File: src/rtl/fmap_bconv_pool_unit_pkg.sv
// Shared defaults and layout helpers for the binary conv + max-pool stage.
// Patch and weight bits are packed row-major, with the channel index innermost.
package fmap_bconv_pool_unit_pkg;

    localparam int unsigned DEF_H        = 8;
    localparam int unsigned DEF_W        = 8;
    localparam int unsigned DEF_D        = 2;
    localparam int unsigned DEF_K        = 4;
    localparam int unsigned DEF_FH       = 3;
    localparam int unsigned DEF_FW       = 3;
    localparam int unsigned DEF_POOL_H   = 2;
    localparam int unsigned DEF_POOL_W   = 2;
    localparam int unsigned DEF_PAD      = 1;
    localparam int unsigned DEF_STRIDE_H = 1;
    localparam int unsigned DEF_STRIDE_W = 1;

    function automatic int unsigned cnt_width(input int unsigned nw);
        return $clog2(nw + 1);
    endfunction

    function automatic int unsigned num_windows(
        input int unsigned h, input int unsigned w, input int unsigned pad,
        input int unsigned fh, input int unsigned fw,
        input int unsigned sh, input int unsigned sw,
        input int unsigned ph, input int unsigned pw
    );
        return (((h + 2 * pad - fh) / sh + 1) / ph) * (((w + 2 * pad - fw) / sw + 1) / pw);
    endfunction

    // Bit index of (row, col, channel) in a row-major array row_w pixels wide.
    function automatic int unsigned pix_bit(
        input int unsigned r, input int unsigned c, input int unsigned d,
        input int unsigned row_w, input int unsigned depth
    );
        return (r * row_w + c) * depth + d;
    endfunction

    localparam int unsigned DEF_NW      = DEF_FH * DEF_FW * DEF_D;
    localparam int unsigned DEF_CNT_W   = cnt_width(DEF_NW);
    localparam int unsigned DEF_NUM_WIN = num_windows(DEF_H, DEF_W, DEF_PAD, DEF_FH, DEF_FW,
                                                      DEF_STRIDE_H, DEF_STRIDE_W,
                                                      DEF_POOL_H, DEF_POOL_W);

endpackage

File: src/rtl/fmap_bconv_pool_unit_bpopcount.sv
// Combinational population count of an N-bit vector.
module fmap_bconv_pool_unit_bpopcount #(
    parameter int unsigned N     = 18,
    parameter int unsigned CNT_W = $clog2(N + 1)
) (
    input  logic [N-1:0]     bits,
    output logic [CNT_W-1:0] count
);

    always_comb begin
        count = '0;
        for (int i = 0; i < N; i++) begin
            count = count + CNT_W'(bits[i]);
        end
    end

endmodule

File: src/rtl/fmap_bconv_pool_unit.sv
// Binary convolution + OR max-pool over one pooling-window patch per cycle.
// Three stages: XNOR vectors, popcounts, threshold/OR into the K-bit output pixel.
module fmap_bconv_pool_unit
    import fmap_bconv_pool_unit_pkg::*;
#(
    parameter int unsigned H        = DEF_H,
    parameter int unsigned W        = DEF_W,
    parameter int unsigned D        = DEF_D,
    parameter int unsigned K        = DEF_K,
    parameter int unsigned FH       = DEF_FH,
    parameter int unsigned FW       = DEF_FW,
    parameter int unsigned POOL_H   = DEF_POOL_H,
    parameter int unsigned POOL_W   = DEF_POOL_W,
    parameter int unsigned PAD      = DEF_PAD,
    parameter int unsigned STRIDE_H = DEF_STRIDE_H,
    parameter int unsigned STRIDE_W = DEF_STRIDE_W,
    localparam int unsigned IN_WINDOW_H = (POOL_H - 1) * STRIDE_H + FH,
    localparam int unsigned IN_WINDOW_W = (POOL_W - 1) * STRIDE_W + FW,
    localparam int unsigned IN_BITS     = IN_WINDOW_H * IN_WINDOW_W * D,
    localparam int unsigned NW          = FH * FW * D,
    localparam int unsigned CNT_W       = cnt_width(NW),
    localparam int unsigned AW          = (K > 1) ? $clog2(K) : 1
) (
    input  logic               clk,
    input  logic               rst,
    input  logic               in_en,
    input  logic [IN_BITS-1:0] data_in,
    input  logic               cfg_we,
    input  logic [AW-1:0]      cfg_addr,
    input  logic [NW-1:0]      cfg_weight,
    input  logic [CNT_W-1:0]   cfg_thr,
    output logic               out_en,
    output logic [K-1:0]       data_out,
    output logic               frame_done
);

    localparam int unsigned NP      = POOL_H * POOL_W;
    localparam int unsigned NUM_WIN = num_windows(H, W, PAD, FH, FW, STRIDE_H, STRIDE_W,
                                                  POOL_H, POOL_W);
    localparam int unsigned WIN_W   = (NUM_WIN > 1) ? $clog2(NUM_WIN) : 1;

    logic [NW-1:0]    weight_q [K];
    logic [CNT_W-1:0] thr_q    [K];
    logic [CNT_W-1:0] thr_s1_q [K];
    logic [CNT_W-1:0] thr_s2_q [K];

    logic [NW-1:0]    sub_win  [NP];
    logic [NW-1:0]    xnor_d   [K][NP];
    logic [NW-1:0]    xnor_q   [K][NP];
    logic [CNT_W-1:0] cnt_d    [K][NP];
    logic [CNT_W-1:0] cnt_q    [K][NP];
    logic [K-1:0]     pooled;

    logic             v1_q, v2_q;
    logic [WIN_W-1:0] win_cnt_q;
    logic             win_last;
    logic             cfg_hit;

    assign cfg_hit  = cfg_we && (32'(cfg_addr) < K);
    assign win_last = (win_cnt_q == WIN_W'(NUM_WIN - 1));

    // Gather each conv position's FHxFW sub-window into filter bit order.
    always_comb begin
        for (int p = 0; p < NP; p++) begin
            sub_win[p] = '0;
        end
        for (int pr = 0; pr < POOL_H; pr++) begin
            for (int pc = 0; pc < POOL_W; pc++) begin
                for (int r = 0; r < FH; r++) begin
                    for (int c = 0; c < FW; c++) begin
                        for (int d = 0; d < D; d++) begin
                            sub_win[pr * POOL_W + pc][pix_bit(r, c, d, FW, D)] =
                                data_in[pix_bit(pr * STRIDE_H + r, pc * STRIDE_W + c, d,
                                                IN_WINDOW_W, D)];
                        end
                    end
                end
            end
        end
    end

    always_comb begin
        for (int k = 0; k < K; k++) begin
            for (int p = 0; p < NP; p++) begin
                xnor_d[k][p] = ~(sub_win[p] ^ weight_q[k]);
            end
        end
    end

    for (genvar k = 0; k < K; k++) begin : g_filt
        for (genvar p = 0; p < NP; p++) begin : g_pos
            fmap_bconv_pool_unit_bpopcount #(
                .N     (NW),
                .CNT_W (CNT_W)
            ) u_pop (
                .bits  (xnor_q[k][p]),
                .count (cnt_d[k][p])
            );
        end
    end

    always_comb begin
        pooled = '0;
        for (int k = 0; k < K; k++) begin
            for (int p = 0; p < NP; p++) begin
                pooled[k] = pooled[k] | (cnt_q[k][p] >= thr_s2_q[k]);
            end
        end
    end

    always_ff @(posedge clk or posedge rst) begin
        if (rst) begin
            for (int k = 0; k < K; k++) begin
                weight_q[k] <= '0;
                thr_q[k]    <= '0;
            end
        end else if (cfg_hit) begin
            weight_q[cfg_addr] <= cfg_weight;
            thr_q[cfg_addr]    <= cfg_thr;
        end
    end

    // Thresholds travel with the patch so a same-edge config write cannot
    // change the compare of a patch already captured in S1.
    always_ff @(posedge clk or posedge rst) begin
        if (rst) begin
            v1_q <= 1'b0;
            v2_q <= 1'b0;
            for (int k = 0; k < K; k++) begin
                thr_s1_q[k] <= '0;
                thr_s2_q[k] <= '0;
                for (int p = 0; p < NP; p++) begin
                    xnor_q[k][p] <= '0;
                    cnt_q[k][p]  <= '0;
                end
            end
        end else begin
            v1_q <= in_en;
            v2_q <= v1_q;
            if (in_en) begin
                xnor_q   <= xnor_d;
                thr_s1_q <= thr_q;
            end
            if (v1_q) begin
                cnt_q    <= cnt_d;
                thr_s2_q <= thr_s1_q;
            end
        end
    end

    always_ff @(posedge clk or posedge rst) begin
        if (rst) begin
            out_en     <= 1'b0;
            frame_done <= 1'b0;
            data_out   <= '0;
            win_cnt_q  <= '0;
        end else begin
            out_en     <= v2_q;
            frame_done <= v2_q && win_last;
            if (v2_q) begin
                data_out  <= pooled;
                win_cnt_q <= win_last ? '0 : win_cnt_q + WIN_W'(1);
            end
        end
    end

endmodule

File: config.mk
export PLATFORM = ihp-sg13g2
export DESIGN_NAME = fmap_bconv_pool_unit
export DESIGN_NICKNAME = d
export VERILOG_FILES = /design/src/rtl/fmap_bconv_pool_unit_pkg.sv /design/src/rtl/fmap_bconv_pool_unit_bpopcount.sv /design/src/rtl/fmap_bconv_pool_unit.sv
export SDC_FILE = /design/constraint.sdc
export NUM_CORES = 2
export LEC_CHECK = 0
export ABC_AREA = 1
export BUFFER_PORTS_ARGS = -buffer_cell sg13g2_buf_4
export CAP_MARGIN = 20
export CORE_MARGIN = 20
export CORE_UTILIZATION = 48
export DETAILED_ROUTE_END_ITERATION = 16
export PLACE_DENSITY_LB_ADDON = 0.25
export SKIP_LAST_GASP = 1
export SYNTH_ARGS = -nofsm -noshare
export SYNTH_HDL_FRONTEND = slang
export SYNTH_SLANG_ARGS = --single-unit
File: constraint.sdc
create_clock -name clk -period 20.3 [get_ports clk]
set_clock_uncertainty 0.1 [all_clocks]
set_input_delay 2.03 -clock clk [delete_from_list [all_inputs] [get_ports clk]]
set_output_delay 2.03 -clock clk [all_outputs]
set_load 0.03 [all_outputs]
==> reports/metrics.json <==
{
  "outcome": {"value": "complete, but fails checks"},
  "failing_checks": {"value": "max-fanout violations"},
  "max_slew_margin": {"value": 82.1, "unit": "%"},
  "dp.final_hpwl": {"value": 85.7, "unit": "mm"},
  "grt_setup_unrepaired": {"value": "no"},
  "fp.dieH": {"value": 382, "unit": "um"},
  "crit_path_max_fanout": {"value": 8},
  "worst-endpoint-required": {"value": 20410, "unit": "ps"},
  "total_length_of_routed_wires": {"value": 108, "unit": "mm"},
  "largest_net_degree_at_the_start_of_global_routing": {"value": 17},
  "syn2layout_area_growth": {"value": 7.53, "unit": "%"},
  "root_buffer_selected_by_cts": {"value": "sg13g2_buf_16"},
  "detail_route.vias_per_cell": {"value": 6.11},
  "most_used_cells_in_the_layout_excluding_fill_and_tap_cells": {"value": "sg13g2_dfrbpq_1 (512), sg13g2_a21oi_1 (469), sg13g2_nand2_1 (452), sg13g2_nor2_1 (431), sg13g2_inv_1 (340)"},
  "cts_htree_levels": {"value": 4},
  "yosys_warnings": {"value": 1},
  "postRouteAntennaNets": {"value": 0},
  "floorplan.initialDensity": {"value": 48.8, "unit": "%"},
  "crit_top_cell": {"value": "sg13g2_buf_1"},
  "cts_hold_buf": {"value": 0},
  "timing.hold.worst.start": {"value": "win_cnt_q[0]"},
  "grt_overflow": {"value": 0},
  "drt-pass1-iter-count": {"value": 4},
  "synth_seq_cells": {"value": 512},
  "tns": {"value": 0, "unit": "ps"},
  "worstSetupEndpointType": {"value": "register"},
  "final_clock_period_utilization_by_the_worst_path": {"value": 18.8, "unit": "%"},
  "cap_viol_max_count": {"value": 0},
  "post-route-drc-count": {"value": 0},
  "core_area": {"value": 115000, "unit": "um2"},
  "final.min_clock_period": {"value": 3810, "unit": "ps"},
  "numClockSinks": {"value": 512},
  "clockBufferDepth": {"value": 3},
  "pin_count": {"value": 67},
  "clock.fmax": {"value": 0.263, "unit": "GHz"},
  "synthTopCellsByArea": {"value": "sg13g2_dfrbpq_1 (45%), sg13g2_xor2_1 (7.9%), sg13g2_a21oi_1 (7.6%), sg13g2_nand2_1 (5.8%), sg13g2_nor2_1 (5.6%)"},
  "seq_area_frac_synth": {"value": 44.7, "unit": "%"},
  "ys_types": {"value": 33},
  "fin_hold_ws": {"value": 171, "unit": "ps"},
  "portBuffers": {"value": 66},
  "synth_area": {"value": 56100, "unit": "um2"},
  "timing.rr.start": {"value": "xnor_q[271]"},
  "track_usage": {"value": 9.48, "unit": "%"},
  "synthesis.area_per_instance": {"value": 14.4, "unit": "um2"},
  "power_per_cell_area": {"value": 72.0, "unit": "nW/um2"},
  "tapcell.inserted": {"value": 0},
  "number_of_max_fanout_violations_in_the_final_report": {"value": 1},
  "cts.reportedPaths.clkPinSlew": {"value": 20, "unit": "ps"},
  "chipWidth": {"value": 382, "unit": "um"},
  "netlist.area_leader.share": {"value": 44.7, "unit": "%"},
  "worstSkewPairLatency": {"value": 330, "unit": "ps"},
  "global_route_wire_length_before_repair": {"value": 163, "unit": "mm"},
  "fp.dieArea": {"value": 146000, "unit": "um2"},
  "worstHoldPathType": {"value": "reg2reg"},
  "tritoncts": {"value": "done"},
  "worst-path-buf-inv": {"value": 9},
  "finalMaxSlewViolations": {"value": 0},
  "timing.critical_path.from": {"value": "in_en"},
  "gpl.final_weighted_congestion": {"value": 0.499},
  "cpMaxStageDelayCell": {"value": "sg13g2_buf_1"},
  "vdd_ir_drop_max": {"value": 3.47, "unit": "mV"},
  "layout-drive-gt1-share": {"value": 7.88, "unit": "%"},
  "timing.critical_path.max_delay_family": {"value": "buffers and inverters"},
  "synthesis.instances": {"value": 3897},
  "final_count_of_negative_setup_slack_endpoints": {"value": 0},
  "max_slew.worst_pin.slew": {"value": 449, "unit": "ps"},
  "critPathArrivalTime": {"value": 3910, "unit": "ps"},
  "critical_path.max_stage_delay": {"value": 270, "unit": "ps"},
  "cts_buffers": {"value": 81},
  "antenna_cells_inserted": {"value": 0},
  "critPathKind": {"value": "in2reg"},
  "vias": {"value": 24550},
  "rows": {"value": 89},
  "dr.first_iter.drc_count": {"value": 1047},
  "grt_antenna_before_repair": {"value": 0},
  "synthDominantAreaCellType": {"value": "sg13g2_dfrbpq_1"},
  "cts_setup_buffers": {"value": 0},
  "cts-resized-gates": {"value": 0},
  "cp_cell_sequence": {"value": "buf_4, buf_1, buf_1, buf_1, buf_1, buf_1, buf_1, buf_1, buf_1, nor2_1, a21oi_1"},
  "num-nets-final": {"value": 4084},
  "number_of_global_route_vias_before_repair": {"value": 24408},
  "drt-wirelength-per-cell": {"value": 26.8, "unit": "um"},
  "cp_launch_type": {"value": "input pin"},
  "final_common_cell": {"value": "sg13g2_dfrbpq_1"},
  "leakage": {"value": 3760, "unit": "nW"},
  "synth_nets": {"value": 3958},
  "final_hold_viol_count": {"value": 0}
}
cells by family (layout without fill, tap and decap cells):
family / after synthesis / after routing / share of synthesized area (%)
simple gates: 1524 / 1524 / 22.4
compound gates: 733 / 733 / 12.4
buf+inv: 626 / 750 / 7.43
flops: 512 / 512 / 44.7
xor+xnor: 485 / 485 / 12.6
mux: 17 / 17 / 0.550
cells in the mapped netlist (all sizes together):
cell and instances:
a21o 2, a21oi 498, a221oi 9, a22oi 40, and2 36, buf 279
dfrbpq 512, dlygate4sd2 1, inv 346, mux2 17, nand2 559, nand2b 98
nand3 253, nand3b 6, nand4 10, nor2 451, nor2b 59, nor3 3
nor4 3, o21ai 184, or2 43, or3 3, xnor2 179, xor2 306
registers in the layout, summed over array words and instances (netlist names):
name / cells
v1_q: 1
frame_done: 1
thr_s2_q: 20
win_cnt_q: 4
v2_q: 1
data_out: 4
cnt_q: 80
thr_s1_q: 20
xnor_q: 288
weight_q: 72
thr_q: 20
out_en: 1
layout make-up:
type	instances	area [um2]
Inverter	346	1890
Fill cell	6473	54500
Sequential cell	512	25100
Multi-Input combinational cell	2759	26800
Clock buffer	81	3670
Timing Repair Buffer	323	2820
report_power, final:
part / switching (mW) / internal (mW)
logic: 0.970 / 0.700
registers: 0.128 / 1.66
clock network: 0.307 / 0.580
layer usage:
layer	routed length (um)	part of all wire, %	vias up	global-route usage (%)
Metal2	52500	49	11180	21.0
Metal3	53100	49	312	17.1
Metal4	2030	1.9	0	0.0657
Metal1	-	-	13058	-
Metal5	0	0	-	0
worst paths after layout:
| kind | end | slack, ps | cells past startpoint |
|---|---|---|---|
| worst max-delay path | xnor_q[222] | 16490 | 11 |
| worst min-delay path | win_cnt_q[0] | 170 | 1 |
| worst max register to register | cnt_q[78] | 17880 | 15 |
| worst min register to register | win_cnt_q[0] | 170 | 1 |
| max in group asynchronous | xnor_q[224] | 16520 | 9 |
| min in group asynchronous | weight_q[32] | 1890 | 2 |
through the flow:
step / cell area [um2] / power (mW) / util [%] / worst slack [ps] / std cells
floorplan: 56100 / 3.18 / - / 9360 / 3897
global placement: 56600 / 3.42 / 49.3 / 16190 / 3940
detailed placement: 56600 / 3.46 / 49.3 / 16180 / 3940
CTS: 60300 / 4.35 / 52.5 / 16570 / 4021
global route: 60300 / 4.62 / 52.5 / 16380 / 4021
finish: 60300 / 4.35 / 52.5 / 16490 / 4021
No activity file was read; power rests on OpenSTA's default activity.
